`src/rtl/key_event_gen.sv`:
```
// Push-button front-end: per-key synchroniser, debouncer and hold FSM producing
// a debounced level plus single-cycle press, release, long-press and auto-repeat pulses.
module key_event_gen #(
   parameter int NKEYS           = 3,
   parameter int DEBOUNCE_CYCLES = 500000,
   parameter int LONG_CYCLES     = 50000000,
   parameter int REPEAT_CYCLES   = 12500000
) (
   input  logic                 clk_50mhz,
   input  logic                 reset,
   input  logic [NKEYS-1:0]     key_n,
   output logic [NKEYS-1:0]     key_level,
   output logic [NKEYS-1:0]     key_press,
   output logic [NKEYS-1:0]     key_release,
   output logic [NKEYS-1:0]     key_long,
   output logic [NKEYS-1:0]     key_repeat,
   output logic [2*NKEYS-1:0]   hold_state
);

   localparam int DB_W   = $clog2(DEBOUNCE_CYCLES);
   localparam int HOLD_W = $clog2(LONG_CYCLES + 1);
   localparam int REP_W  = $clog2(REPEAT_CYCLES + 1);

   localparam logic [DB_W-1:0]   DB_LAST   = DB_W'(DEBOUNCE_CYCLES - 1);
   localparam logic [HOLD_W-1:0] HOLD_LAST = HOLD_W'(LONG_CYCLES - 1);
   localparam logic [REP_W-1:0]  REP_LAST  = REP_W'(REPEAT_CYCLES - 1);

   typedef enum logic [1:0] {
      ST_IDLE   = 2'd0,
      ST_HELD   = 2'd1,
      ST_REPEAT = 2'd2
   } hold_state_t;

   for (genvar k = 0; k < NKEYS; k++) begin : g_key
      logic              sync1;
      logic              sync2;
      logic              pressed_s;
      logic              level;
      logic [DB_W-1:0]   db_cnt;
      logic              differ;
      logic              db_done;
      logic              rise;
      logic              fall;

      hold_state_t       state;
      hold_state_t       state_nx;
      logic [HOLD_W-1:0] hold_cnt;
      logic [HOLD_W-1:0] hold_cnt_nx;
      logic [REP_W-1:0]  rep_cnt;
      logic [REP_W-1:0]  rep_cnt_nx;

      logic press_q, release_q, long_q, repeat_q;
      logic press_nx, release_nx, long_nx, repeat_nx;

      assign pressed_s = ~sync2;
      assign differ    = (pressed_s != level);
      assign db_done   = differ && (db_cnt == DB_LAST);
      assign rise      = db_done && pressed_s;
      assign fall      = db_done && !pressed_s;

      // Synchroniser presets to "released" so a key held through reset is re-debounced.
      always_ff @(posedge clk_50mhz) begin
         if (reset) begin
            sync1  <= 1'b1;
            sync2  <= 1'b1;
            db_cnt <= '0;
            level  <= 1'b0;
         end else begin
            sync1 <= key_n[k];
            sync2 <= sync1;
            if (!differ) begin
               db_cnt <= '0;
            end else if (db_done) begin
               level  <= pressed_s;
               db_cnt <= '0;
            end else begin
               db_cnt <= db_cnt + 1'b1;
            end
         end
      end

      // A release debouncing on the same edge wins over any long/repeat pulse.
      always_comb begin
         state_nx    = state;
         hold_cnt_nx = hold_cnt;
         rep_cnt_nx  = rep_cnt;
         press_nx    = 1'b0;
         release_nx  = 1'b0;
         long_nx     = 1'b0;
         repeat_nx   = 1'b0;
         if (fall) begin
            state_nx    = ST_IDLE;
            hold_cnt_nx = '0;
            rep_cnt_nx  = '0;
            release_nx  = 1'b1;
         end else begin
            case (state)
               ST_IDLE: begin
                  if (rise) begin
                     state_nx    = ST_HELD;
                     hold_cnt_nx = '0;
                     press_nx    = 1'b1;
                     repeat_nx   = 1'b1;
                  end
               end
               ST_HELD: begin
                  if (hold_cnt == HOLD_LAST) begin
                     state_nx   = ST_REPEAT;
                     rep_cnt_nx = '0;
                     long_nx    = 1'b1;
                     repeat_nx  = 1'b1;
                  end else begin
                     hold_cnt_nx = hold_cnt + 1'b1;
                  end
               end
               ST_REPEAT: begin
                  if (rep_cnt == REP_LAST) begin
                     rep_cnt_nx = '0;
                     repeat_nx  = 1'b1;
                  end else begin
                     rep_cnt_nx = rep_cnt + 1'b1;
                  end
               end
               default: begin
                  state_nx = ST_IDLE;
               end
            endcase
         end
      end

      always_ff @(posedge clk_50mhz) begin
         if (reset) begin
            state     <= ST_IDLE;
            hold_cnt  <= '0;
            rep_cnt   <= '0;
            press_q   <= 1'b0;
            release_q <= 1'b0;
            long_q    <= 1'b0;
            repeat_q  <= 1'b0;
         end else begin
            state     <= state_nx;
            hold_cnt  <= hold_cnt_nx;
            rep_cnt   <= rep_cnt_nx;
            press_q   <= press_nx;
            release_q <= release_nx;
            long_q    <= long_nx;
            repeat_q  <= repeat_nx;
         end
      end

      assign key_level[k]          = level;
      assign key_press[k]          = press_q;
      assign key_release[k]        = release_q;
      assign key_long[k]           = long_q;
      assign key_repeat[k]         = repeat_q;
      assign hold_state[2*k +: 2]  = state;
   end

endmodule

```
`config.mk`:
```
export PLATFORM = ihp-sg13g2
export DESIGN_NAME = key_event_gen
export DESIGN_NICKNAME = d
export VERILOG_FILES = /design/src/rtl/key_event_gen.sv
export SDC_FILE = /design/constraint.sdc
export NUM_CORES = 1
export LEC_CHECK = 0
export BUFFER_PORTS_ARGS = -buffer_cell sg13g2_buf_2
export CAP_MARGIN = 0
export CORE_ASPECT_RATIO = 0.7
export CORE_MARGIN = 25
export CORE_UTILIZATION = 45
export CTS_CLUSTER_SIZE = 6
export DETAILED_ROUTE_END_ITERATION = 7
export SYNTH_ARGS = -nofsm -noshare
export SYNTH_HDL_FRONTEND = slang
export SYNTH_SLANG_ARGS = --single-unit
```
`constraint.sdc`:
```
create_clock -name clk_50mhz -period 1.4 [get_ports clk_50mhz]
set_clock_uncertainty 0.1 [all_clocks]
set_input_delay 0.14 -clock clk_50mhz [delete_from_list [all_inputs] [get_ports clk_50mhz]]
set_output_delay 0.14 -clock clk_50mhz [all_outputs]
set_load 0.05 [all_outputs]
```
# Yosys cells after proc, flatten, opt, wreduce, memory -nomap -nowiden
# Cells that the tools add are included.
# Widths: inputs -> output; s select.
[classes] eq_ne=27 reduce_logical=42 addsub=9 bitwise=15 muxes=42
[ops] operator="$mux 26" n=6
[ops] operator="$pmux 26 s2" n=3
[ops] operator="$mux 24" n=6
[ops] operator="$pmux 24 s2" n=3
[ops] operator="$add 26x1->26 const B" n=3
[ops] operator="$eq 26x26->1 const B" n=3
[ops] operator="$add 24x1->24 const B" n=3
[ops] operator="$eq 24x24->1 const B" n=3
[ops] operator="$add 19x1->19 const B" n=3
[ops] operator="$eq 19x19->1 const B" n=3
[ops] operator="$reduce_or 3->1" n=9
[ops] operator="$ne 2x2->1 const B" n=9
[ops] operator="$pmux 2 s3" n=3
[ops] operator="$reduce_and 3->1" n=6
[ops] operator="$not 1->1" n=15
[ops] operator="$mux 1" n=12
[ops] operator="$mux 2" n=6
[ops] operator="$reduce_and 2->1" n=6
[ops] operator="$reduce_bool 2->1" n=6
[ops] operator="$logic_and 1x1->1" n=9
[ops] operator="$pmux 1 s3" n=3
[ops] operator="$eq 2x1->1 const B" n=3
[ops] operator="$eq 2x2->1 const B" n=3
[ops] operator="$logic_not 2->1" n=3
[ops] operator="2 further kinds" n=6
[totals] register_bits=234 output_inout_bits=21

# Longest topological paths before layout
# Gate-level depths: netlist of the first run.
[depth] word_depth=6 ltp_mapped=10 ltp_nobuf=6

# Least setup slack after synthesis of the first run
# Ideal clock, no wire load.
[synth_timing] kind="register -> register" from="register g_key[2].state[0]" to="register g_key[2].hold_cnt[25]" path_buffers=2 path_stages_with_launch=9 setup_ps=122 period_less_slack_ps=1598 slack_ps=-198 arrival_ps=1377 path_cell_list="dfrbpq_1 buf_1 nor3_1 and3_1 and4_1 buf_1 a21oi_1 nor3_1 mux2_1"
[synth_between] elab_chain_cells=3
[synth_rtl] item="from (decl)" line_no="45" source="hold_state_t state;"
[synth_rtl] item="from (signal assigned)" line_no="141" source="state <= state_nx;"
[synth_rtl] item="$eq 2x1->1 or $logic_not 2->1 (tied branches)" line_no="97" source="case (state)"
[synth_rtl] item="$ne 2x2->1 (no source line) or $reduce_bool 2->1 (tied branches)"
[synth_rtl] item="$reduce_and 3->1 (no source line)"
[synth_rtl] item="to (signal assigned)" line_no="142" source="hold_cnt <= hold_cnt_nx;"
[synth_rtl] item="to (decl)" line_no="47" source="logic [HOLD_W-1:0] hold_cnt;"
# Parallel ways exist; a longest one is shown, timed or not.
# A chain may end at the register's enable or synchronous reset.

# Worst setup path in the final report of the first run
[layout_timing] from="register g_key[1].hold_cnt[15]" to="register g_key[1].hold_cnt[25]"
[layout_between] elab_chain_cells=3
[layout_rtl] item="from (decl)" line_no="47"
[layout_rtl] item="from (signal assigned)" line_no="142"
[layout_rtl] item="$add 26x1->26 or $eq 26x26->1 (tied branches)" line_no="113, 107"
[layout_rtl] item="$mux 26 or $ne 2x2->1 (tied branches)"
[layout_rtl] item="$pmux 26 s2 or $reduce_and 3->1 (tied branches)"
# Parallel ways exist; a longest one is shown, timed or not. The select of a mux whose other input is x is not followed.

==> reports/qor.csv, run 1 <==
stage,metric,value,unit
run_status,outcome,"finished, violations left",
run_status,failing checks,negative setup slack,
floorplanning,overall die width,325,um
synthesis,XOR/XNOR share of the synthesized area,4.50,%
cells_and_area,flip-flop and latch area,11500,um^2
synthesis,area fraction in compound gates after synthesis,10.7,%
floorplanning,Die ar.,78900,um^2
clocking,clk buf depth,3,
routing,# DRC,0,
setup_path,critical-path cell list,nand4_1 -> buf_4 -> nor4_2 -> nand4_1 -> a22oi_1 -> buf_2 -> buf_2 -> buf_1 -> o21ai_1 -> a21oi_1,
worst_hold_path,hold path depth,2,
clocking,CTS tree,built,
setup_path,max incr delay on CP,0.20,ns
synthesis,"area leader, netlist",dfrbpq_1,
sta,Setup WS post-layout,-0.194,ns
setup_path,CP max FO,5,
routing,Routed WL,46700,um
global_routing,GR Util All Layers,7.35,%
synthesis,unique cell type count in the Yosys netlist,39,
sta,Final Hold Fails,0,
routing,DRT Pass-1 Iters,5,
sta,highest clock rate,0.627,GHz
power,Leak,1400,nW
floorplanning,Die Ht,243,um
floorplanning,I/O pins,26,
power,switching part of the total,14.9,%
cells_and_area,Syn-to-layout area delta,38.3,%
clocking,total CTS buffers,48,
setup_path,Slowest cell on crit path,nand4_1,
synthesis,cells after synthesis,1510,
cells_and_area,n_diodes,0,
clocking,Clock Sinks,234,
global_routing,largest net degree at the start of global routing,9,
cells_and_area,fin nets,2192,
global_routing,vias in the first global route,12500,
synthesis,"count leader, synth",dfrbpq_1,
sta,# setup viols final,142,
synthesis,"flops & latches, synth",234,
power,clock share of power,42.8,%
setup_path,critical path class,reg -> reg,
setup_path,critical path data required time,1.48,ns
setup_path,CP endpoint kind,flop,
floorplanning,tap cells,0,
global_routing,GRT overflow,0,
setup_path,CP bufs+invs,4,
floorplanning,core box area,51900,um^2
setup_path,CP top delay family,buffers and inverters,
routing,Iter 0 DRT Violations,617,
global_routing,initial antenna violation count,0,
synthesis,largest family of logic cells by synthesized area,simple AND/OR/NAND/NOR gates,
job,maxcap violations,0,
synthesis,"Seq/Total Area, Yosys",48.1,%
setup_path,Critical Path AT,1.68,ns
sta,fin crit share,114,%
setup_path,r2r worst-path depth,10,
synthesis,Syn. warnings,1,
sta,max-fanout violation count,0,
synthesis,post-synthesis mux area share,0.456,%
cells_and_area,layout cell share with drive strength beyond 1,21.3,%
placement,Routability Congestion,0.465,
placement,PortBufs,25,
clocking,worst-skew pair later-pin latency,0.31,ns
power,total power per unit cell area,496,nW/um^2
clocking,CTS root buf,buf_8,
power,Pint,0.0139,W
clocking,clock-pin slew on the worst setup and hold paths,0.02,ns
setup_path,CP Depth,10,
global_routing,first-pass GRT wire length,73400,um
cells_and_area,area of the multi-input gates,11600,um^2
routing,via count,12200,
routing,Avg Vias per Cell,5.53,
synthesis,post-synth top area share,48.1,%
worst_hold_path,Hold Crit Class,in -> reg,
power,sw power,0.00244,W
placement,final HPWL from detailed placement,32500,um
routing,final antenna-violating net count,0,
power,Reg power frac,55.4,%
synthesis,"Cell Area, Synth",23800,um^2
sta,min Tclk post-route,1.59,ns
synthesis,"top cells by area, synth","dfrbpq_1, a21oi_1, nor2_1",
sta,Worst Max-Slew Pin Slew,0.259,ns
power,VDD IR max,15.5,mV
clocking,H-tree depth,3,
sta,Worst slew margin,89.7,%
synthesis,syn_area_per_cell,15.8,um^2
placement,"worst slack, placed",-0.133,ns
sta,Slew Limit Fails,0,
setup_path,CP startpoint kind,flop,
cells_and_area,fillers,2612,
floorplanning,Rows,50,
routing,wire length per cell,21.2,um
synthesis,top_reg_cell synth,dfrbpq_1,
synthesis,most frequent cells after synthesis,"dfrbpq_1, nor2_1, a21oi_1, o21ai_1, buf_1",
synthesis,simple-gate portion of the synthesized area,29.3,%
sta,unrepaired setup endpoints after global routing,yes,
power,overall power,0.0164,W
power,combinational share of power,1.8,%
floorplanning,initial core utilization,46.0,%
[cell usage in the layout, fill, tap and decap left out, types with 4 or more instances in the layout]
cell | Yosys | final
a21o_1 | 7 | 5
buf_16 | 0 | 48
a21oi_1 | 145 | 98
mux2_1 | 6 | 6
and4_1 | 26 | 20
a22oi_1 | 10 | 10
dfrbpq_1 | 234 | 204
xor2_1 | 40 | 40
nor3_2 | 1 | 26
or3_2 | 4 | 5
buf_4 | 7 | 14
nor4_1 | 24 | 8
dlygate4sd3_1 | 0 | 4
and2_1 | 33 | 30
and3_1 | 21 | 20
tiehi | 1 | 234
nand2_1 | 76 | 63
o21ai_1 | 109 | 109
nor2_2 | 1 | 56
nor3_1 | 61 | 36
nand3b_1 | 21 | 21
or3_1 | 48 | 47
inv_1 | 42 | 42
or4_1 | 13 | 13
buf_2 | 46 | 107
nand2_2 | 1 | 14
or2_1 | 33 | 32
nand3_1 | 82 | 82
a21oi_2 | 2 | 49
nand4_1 | 72 | 72
and4_2 | 0 | 6
xnor2_1 | 34 | 34
nor4_2 | 5 | 21
dfrbpq_2 | 0 | 30
buf_1 | 87 | 361
nand2b_1 | 14 | 12
nor2_1 | 162 | 107
nor2b_1 | 25 | 23
buf_8 | 11 | 79
[power groups by stage]
stage | Sequential (W) | Clock, W | Combinational, W
after floorplan | 0.00913 | 0 | 0.000143
after global placement | 0.00913 | 0 | 0.000212
after detailed placement | 0.00913 | 0 | 0.000213
after CTS | 0.00906 | 0.00709 | 0.000245
after global routing | 0.00906 | 0.00737 | 0.000330
final | 0.00907 | 0.00701 | 0.000298
[metal layers]
metal,wire length [um],GRT usage [%],up-vias
Metal1,-,-,6594
Metal2,25100,17.4,5379
Metal3,20500,12.4,214
Metal4,1080,0.108,4
Metal5,44,0.0214,-
[flip-flops by register name, indices dropped and copies added (netlist names)]
register,flops
g_key.level,3
g_key.press_q,3
g_key.release_q,3
g_key.db_cnt,57
g_key.sync1,3
g_key.state,6
g_key.repeat_q,3
g_key.sync2,3
g_key.hold_cnt,78
g_key.rep_cnt,72
g_key.long_q,3
[area by class of cell]
class / instances / area share, %
Multi-Input combinational cell: 1082 / 35.3
Sequential cell: 234 / 34.9
Timing Repair Buffer: 545 / 17.4
Clock buffer: 68 / 6.56
Tie cell: 234 / 5.15
Inverter: 42 / 0.693
[stage by stage]
stage	std cells	utilization (%)	hold WS (ns)	instance area (um^2)	setup TNS [ns]
floorplan	1743	-	0.145	25800	-1.40
global placement	2035	53.9	0.182	28000	-6.58
detailed placement	2035	53.9	0.181	28000	-10.23
CTS	2151	60.6	0.00960	31400	-5.16
global route	2205	63.6	0.0140	33000	-25.38
finish	2205	63.6	0.0285	33000	-8.65
[worst reg2reg max path: stages (launching register included)]
cell and delay (ns):
dfrbpq_1 0.18, nand4_1 0.13, buf_4 0.12, nor4_2 0.11, nand4_1 0.20, a22oi_1 0.15
buf_2 0.12, buf_2 0.12, buf_1 0.10, o21ai_1 0.07, a21oi_1 0.07
[repair_timing]
action / CTS / global route
resized for setup: 147 / 208
endpoints found under the hold margin: 3 / 0
hold buffers: 4 / 0
endpoints found under the setup margin: 189 / 223
pin swaps: 148 / 163
setup buffers: 50 / 74
[cells by family (layout without fill, tap and decap cells)]
logic type      after synthesis  count (layout)
simple gates                727             727
compound gates              275             275
flops                       234             234
buf+inv                     193             655
xor+xnor                     74              74
mux                           6               6
other cells                   1             234
[worst paths after layout]
path	startpoint	to	slack (ns)
hold reg to reg	g_key[2].sync1	g_key[2].sync2	0.19
setup / recovery	g_key[1].hold_cnt[15]	g_key[1].hold_cnt[25]	-0.19
setup reg to reg	g_key[1].hold_cnt[15]	g_key[1].hold_cnt[25]	-0.19
hold / removal	reset	g_key[0].sync2	0.03
(Power assumes the default switching activity.)
==> inputs of run 2 (changes only) <==
--- a/config.mk
+++ b/config.mk
@@ -9,9 +9,10 @@
 export CAP_MARGIN = 0
 export CORE_ASPECT_RATIO = 0.7
 export CORE_MARGIN = 25
-export CORE_UTILIZATION = 45
-export CTS_CLUSTER_SIZE = 6
+export CORE_UTILIZATION = 48
+export CTS_CLUSTER_SIZE = 4
 export DETAILED_ROUTE_END_ITERATION = 7
+export PLACE_DENSITY = 0.68
 export SYNTH_ARGS = -nofsm -noshare
 export SYNTH_HDL_FRONTEND = slang
 export SYNTH_SLANG_ARGS = --single-unit
==> run 2 against run 1 <==
Compared with the run above: the run ends with max-fanout violations, negative setup slack unresolved; non-clock buffer count shrank 34; power is 27% higher; wire length grew 3.1%; setup slack better by 0.021 ns; clock power rose by 63%; critical path depth is 1 lower; register-to-register slack better by 0.02 ns; sequential power hardly changed; sequential cell count stayed put; combinational power hardly changed.
==> reports/qor.csv, run 2 (synthesis gave the netlist of run 1 again) <==
stage,metric,value,unit
placement,final HPWL from detailed placement,32600,um
setup_path,reg-to-reg critical path endpoint,g_key[1].hold_cnt[20],
floorplanning,I/O pins,26,
setup_path,max incr delay on CP,0.25,ns
placement,Routability Congestion,0.464,
global_routing,vias in the first global route,12700,
sta,min Tclk post-route,1.57,ns
setup_path,Critical Path AT,1.74,ns
clocking,CTS root buf,buf_8,
global_routing,GRT overflow,0,
cells_and_area,Top Registers,"g_key.hold_cnt x78, g_key.rep_cnt x72, g_key.db_cnt x57",
setup_path,Worst R2R Setup Slack,-0.17,ns
cells_and_area,most frequent cells in the layout,"buf_1, tiehi, dfrbpq_1",
routing,via count,12500,
routing,final antenna-violating net count,0,
clocking,worst-skew pair later-pin latency,0.39,ns
clocking,CTS tree,built,
cells_and_area,Syn-to-layout area delta,43.6,%
sta,worst hold slack,0.178,ns
setup_path,critical path data required time,1.57,ns
routing,wire length per cell,21.8,um
floorplanning,Rows,48,
setup_path,critical-path cell list,nand3_1 -> buf_4 -> nor4_2 -> buf_2 -> and4_2 -> buf_1 -> nand3_1 -> a21oi_1 -> and2_1,
clocking,total CTS buffers,76,
cells_and_area,fin nets,2186,
cells_and_area,Finished Layout Cells,2204,
sta,Final Hold Fails,0,
sta,fin crit share,112,%
cells_and_area,max FFs per register,78,
placement,placed cells,2015,
floorplanning,Die Ht,236,um
run_status,failing checks,"max-fanout violations, negative setup slack",
placement,post-place instance area,27900,um^2
routing,DRT Pass-1 Iters,5,
sta,highest clock rate,0.636,GHz
routing,Avg Vias per Cell,5.67,
cells_and_area,n_diodes,0,
sta,Worst Max-Slew Pin Slew,0.247,ns
placement,PortBufs,25,
cells_and_area,layout cell share with drive strength beyond 1,21.4,%
routing,Routed WL,48100,um
floorplanning,initial core utilization,49.4,%
sta,unrepaired setup endpoints after global routing,yes,
setup_path,CP endpoint kind,flop,
setup_path,CP most frequent cell,nand3_1,
routing,Iter 0 DRT Violations,655,
job,maxcap violations,0,
setup_path,RR Startpoint,g_key[1].hold_cnt[1],
floorplanning,tap cells,0,
floorplanning,Die ar.,74800,um^2
clocking,clk buf depth,3,
setup_path,CP max FO,6,
sta,Slew Limit Fails,0,
setup_path,CP startpoint,g_key[1].hold_cnt[1],
power,VDD IR max,11.9,mV
floorplanning,overall die width,316,um
power,total power per unit cell area,607,nW/um^2
setup_path,Slowest cell on crit path,and4_2,
routing,# DRC,0,
sta,max-fanout violation count,1,
floorplanning,core box area,48200,um^2
global_routing,first-pass GRT wire length,75900,um
clocking,H-tree depth,4,
sta,# setup viols final,161,
run_status,outcome,"finished, violations left",
clocking,Clock Sinks,234,
global_routing,initial antenna violation count,0,
setup_path,r2r worst-path depth,9,
setup_path,critical path class,reg -> reg,
worst_hold_path,Hold Crit Class,in -> reg,
cells_and_area,largest reg by FF count,g_key.hold_cnt,
global_routing,largest net degree at the start of global routing,17,
sta,Worst slew margin,90.2,%
cells_and_area,post-route cell area,34300,um^2
clocking,clock-pin slew on the worst setup and hold paths,0.02,ns
setup_path,Critical Path Sink,g_key[1].hold_cnt[20],
cells_and_area,"most common cell after layout, fill and taps aside",buf_1,
power,Leak,1150,nW
setup_path,CP startpoint kind,flop,
sta,Setup WS post-layout,-0.172,ns
global_routing,GR Util All Layers,8.21,%
[run 2: cell count changes in the layout (fill, tap and decap cells not counted), moves of 9 or more]
cell	before	now
buf_2	107	91
nor2_1	107	116
buf_16	48	91
buf_1	361	351
nor2_2	56	47
buf_8	79	59
[run 2: how the worst min path moves through the flow]
stage                   startpoint              to  slack, ns  depth (start not counted)
global route              key_n[1]  g_key[1].sync1       0.16                          3
global placement    g_key[2].sync1  g_key[2].sync2       0.17                          1
detailed placement  g_key[1].sync1  g_key[1].sync2       0.17                          1
floorplan                 key_n[0]  g_key[0].sync1       0.15                          1
finish                    key_n[2]  g_key[2].sync1       0.18                          3
CTS                       key_n[1]  g_key[1].sync1       0.14                          3
[run 2: metrics by stage]
| step | setup WS, ns | util (%) | setup TNS (ns) | total power (W) |
|---|---|---|---|---|
| after floorplan | -0.109 | - | -1.40 | 0.00927 |
| after global placement | -0.169 | 57.8 | -8.33 | 0.00935 |
| after detailed placement | -0.157 | 57.8 | -11.06 | 0.00936 |
| after CTS | -0.128 | 68.5 | -6.21 | 0.0208 |
| after global routing | -0.265 | 71.0 | -30.02 | 0.0212 |
| final | -0.172 | 71.0 | -11.14 | 0.0208 |
[run 2: worst max-delay path: cells and delay by family, from the launching register on]
| kind | cells | cell delay, ns |
|---|---|---|
| compound gates | 1 | 0.11 |
| flops | 1 | 0.18 |
| simple gates | 5 | 0.73 |
| buf+inv | 3 | 0.33 |
[run 2: timing repair]
action | 4_1_cts | 5_1_grt
endpoints found under the setup margin | 195 | 219
gates cloned | 0 | 0
hold buffers | 4 | 0
pin swaps | 132 | 141
resized for setup | 147 | 164
setup buffers | 54 | 39
endpoints found under the hold margin | 4 | 0
[run 2: where the power goes]
group | switching (W) | internal, W
registers | 0.00000365 | 0.00907
clock network | 0.00296 | 0.00847
logic | 0.000186 | 0.000114
total | 0.00315 | 0.0177
[run 2: area by class of cell]
class                   count  area (um^2)
inverters                  42          230
repair buffers            511         5390
multi-input cells        1082        11600
clock buffers             100         3790
tie cells                 234         1700
flip-flops and latches    234        11500
fillers                  2162        14000
clock inverters             1         7.26
[run 2: per-layer routing]
layer | global-route usage [%] | wire (um) | part of all wire, %
Metal3 | 13.9 | 21400 | 44
Metal4 | 0 | 1420 | 2.9
Metal2 | 19.5 | 25300 | 53
Metal5 | 0 | 6 | 0.012
==> inputs of run 3 (changes only) <==
--- a/config.mk
+++ b/config.mk
@@ -5,6 +5,7 @@
 export SDC_FILE = /design/constraint.sdc
 export NUM_CORES = 1
 export LEC_CHECK = 0
+export ABC_AREA = 1
 export BUFFER_PORTS_ARGS = -buffer_cell sg13g2_buf_2
 export CAP_MARGIN = 0
 export CORE_ASPECT_RATIO = 0.7
@@ -12,7 +13,7 @@
 export CORE_UTILIZATION = 48
 export CTS_CLUSTER_SIZE = 4
 export DETAILED_ROUTE_END_ITERATION = 7
-export PLACE_DENSITY = 0.68
+export PLACE_DENSITY = 0.69
 export SYNTH_ARGS = -nofsm -noshare
 export SYNTH_HDL_FRONTEND = slang
 export SYNTH_SLANG_ARGS = --single-unit
==> run 3 against run 2 <==
Compared with the run above: the flow still finishes with violations (max-fanout violations, negative setup slack); setup slack got worse by 0.32 ns; synthesized cell count decreased by 7.0%; maximum frequency decreased by 17%; sequential share of layout area about the same; die area decreased by 8.8%; sequential cell count unchanged; critical endpoint is now g_key[1].db_cnt[1].
==> reports/qor.csv, run 3 <==
stage,metric,value,unit
cells_and_area,max FFs per register,78,
sta,Setup WS post-layout,-0.494,ns
setup_path,critical path class,reg -> reg,
placement,"worst slack, placed",-0.332,ns
run_status,outcome,"finished, violations left",
power,VDD IR max,10.2,mV
routing,via count,12900,
floorplanning,tap cells,0,
global_routing,vias in the first global route,12600,
clocking,clock-pin slew on the worst setup and hold paths,0.02,ns
clocking,H-tree depth,4,
clocking,clk buf depth,3,
setup_path,CP endpoint kind,flop,
synthesis,"top cells by area, synth","dfrbpq_1, nor2_1, nor3_1",
synthesis,post-synth top area share,53.9,%
synthesis,"area leader, netlist",dfrbpq_1,
routing,# DRC,0,
setup_path,critical-path cell list,buf_1 -> buf_1 -> buf_1 -> buf_1 -> buf_1 -> buf_1 -> buf_1 -> buf_1 -> buf_1 -> buf_1 -> buf_1 -> buf_1 -> buf_1 -> buf_1 -> buf_1 -> buf_1 -> buf_1 -> buf_1 -> buf_1 -> nor2_1 -> nor3_2,
routing,final antenna-violating net count,0,
sta,TNS Setup,-46.60,ns
floorplanning,Die Ht,226,um
clocking,worst-skew pair later-pin latency,0.39,ns
cells_and_area,n_diodes,0,
sta,Final Hold Fails,0,
setup_path,CP top delay family,buffers and inverters,
clocking,Clock Sinks,234,
sta,Slew Limit Fails,0,
power,Leak,887,nW
routing,DRT Pass-1 Iters,5,
cells_and_area,most frequent cells in the layout,"buf_1, tiehi, dfrbpq_1",
setup_path,CP most frequent cell,buf_1,
placement,PortBufs,25,
synthesis,"count leader, synth",dfrbpq_1,
synthesis,most frequent cells after synthesis,"dfrbpq_1, nor2_1, inv_1, nor3_1, nand2_1",
floorplanning,Die ar.,68200,um^2
sta,# setup viols final,214,
power,total power per unit cell area,607,nW/um^2
sta,min Tclk post-route,1.89,ns
cells_and_area,area of the multi-input gates,9450,um^2
cells_and_area,layout cell share with drive strength beyond 1,24.7,%
global_routing,first-pass GRT wire length,75400,um
setup_path,RR Startpoint,g_key[1].db_cnt[1],
floorplanning,core box area,43700,um^2
clocking,total CTS buffers,76,
placement,final HPWL from detailed placement,29300,um
cells_and_area,Syn-to-layout area delta,61.0,%
worst_hold_path,Hold Crit Start,g_key[0].sync1,
synthesis,Syn. warnings,1,
setup_path,CP startpoint kind,flop,
setup_path,max incr delay on CP,0.19,ns
cells_and_area,fin nets,2419,
synthesis,top_reg_cell synth,dfrbpq_1,
sta,Worst Max-Slew Pin Slew,0.265,ns
synthesis,unique cell type count in the Yosys netlist,32,
setup_path,Critical Path AT,2.04,ns
floorplanning,Rows,46,
setup_path,CP bufs+invs,19,
sta,unrepaired setup endpoints after global routing,yes,
sta,max-fanout violation count,1,
worst_hold_path,Hold Crit Class,reg -> reg,
setup_path,Worst R2R Setup Slack,-0.49,ns
setup_path,CP max FO,2,
cells_and_area,largest reg by FF count,g_key.hold_cnt,
setup_path,CP startpoint,g_key[1].db_cnt[1],
cells_and_area,"most common cell after layout, fill and taps aside",buf_1,
floorplanning,overall die width,302,um
synthesis,"Seq/Total Area, Yosys",53.9,%
routing,Avg Vias per Cell,5.28,
sta,Worst slew margin,89.4,%
sta,highest clock rate,0.528,GHz
synthesis,"flops & latches, synth",234,
clocking,CTS tree,built,
routing,wire length per cell,20.6,um
floorplanning,initial core utilization,48.7,%
global_routing,GRT overflow,0,
synthesis,cells after synthesis,1404,
setup_path,Slowest cell on crit path,dfrbpq_2,
setup_path,critical path data required time,1.55,ns
routing,Routed WL,50200,um
sta,fin crit share,135,%
cells_and_area,fillers,1647,
global_routing,largest net degree at the start of global routing,17,
synthesis,syn_area_per_cell,15.2,um^2
cells_and_area,flip-flop and latch area,11500,um^2
floorplanning,I/O pins,26,
routing,Iter 0 DRT Violations,740,
placement,Routability Congestion,0.454,
synthesis,"Cell Area, Synth",21300,um^2
global_routing,initial antenna violation count,0,
job,maxcap violations,0,
clocking,CTS root buf,buf_8,
run_status,failing checks,"max-fanout violations, negative setup slack",
global_routing,GR Util All Layers,8.91,%
cells_and_area,Top Registers,"g_key.hold_cnt x78, g_key.rep_cnt x72, g_key.db_cnt x57",
run 3: cell count changes in the layout (fill, tap and decap cells not counted), sizes merged, moves of 29 or more:
cell   previous run  this run
buf             607       846
or2              33         2
nor2            163       237
o21ai           109        35
nand4            72        24
nor3             62       163
xnor2            34         5
a21oi           147        70
inv              43       203
nand2            77       161
or3              52         0
xor2             40         1
run 3: per-stage QoR:
stage / area, um^2 / instances / hold WS, ns / total power [W] / util [%]
5_1_grt: 34300 / 2436 / 0.161 / 0.0212 / 78.5
3_5_place_dp: 27100 / 2111 / 0.165 / 0.00934 / 62.0
6_report: 34300 / 2436 / 0.172 / 0.0208 / 78.5
3_3_place_gp: 27100 / 2111 / 0.159 / 0.00933 / 62.0
2_1_floorplan: 23400 / 1637 / 0.137 / 0.00925 / -
4_1_cts: 33100 / 2404 / 0.171 / 0.0208 / 75.8
run 3: cell type report:
| cell class | instances | area share [%] |
|---|---|---|
| Clock inverter | 1 | 0.0212 |
| Timing Repair Buffer | 752 | 19.1 |
| Clock buffer | 99 | 11.0 |
| Inverter | 202 | 3.67 |
| Multi-Input combinational cell | 914 | 27.6 |
| Tie cell | 234 | 4.96 |
| Sequential cell | 234 | 33.6 |
run 3: worst paths after layout:
check | cells after the start | to
worst max-delay path | 21 | g_key[1].db_cnt[1]
worst min-delay path | 1 | g_key[0].sync2
worst max register to register | 21 | g_key[1].db_cnt[1]
worst min register to register | 1 | g_key[0].sync2
run 3: power breakdown:
part           total (W)  switching (W)  internal (W)
Sequential       0.00907     0.00000323       0.00907
Combinational   0.000279       0.000183     0.0000955
Clock             0.0115        0.00299       0.00846
Total             0.0208        0.00317        0.0176
run 3: what timing repair did:
item	4_1_cts	5_1_grt
resized for setup	151	188
hold buffers	5	0
setup buffers	240	107
pin swaps	80	112
endpoints found under the hold margin	4	0
setup endpoints to repair	184	225
run 3: logic make-up after synthesis:
group           share of synthesized area (%)
other cells                            0.0341
flops                                    53.9
compound gates                           7.81
buf+inv                                  7.16
simple gates                             30.7
xor+xnor                                0.409
run 3: worst register-to-register path: stages, from the launching register on:
cell and delay (ns):
dfrbpq_2 0.19, buf_1 0.07, buf_1 0.06, buf_1 0.06
buf_1 0.06, buf_1 0.06, buf_1 0.06, buf_1 0.06
buf_1 0.06, buf_1 0.06, buf_1 0.07, buf_1 0.07
buf_1 0.07, buf_1 0.07, buf_1 0.08, buf_1 0.07
buf_1 0.07, buf_1 0.08, buf_1 0.08, buf_1 0.08
nor2_1 0.06, nor3_2 0.12
run 3: metal layers:
layer	routed length [um]	track usage (%)
Metal5	52	0
Metal4	2620	0.188
Metal3	20100	13.9
Metal2	27400	22.4
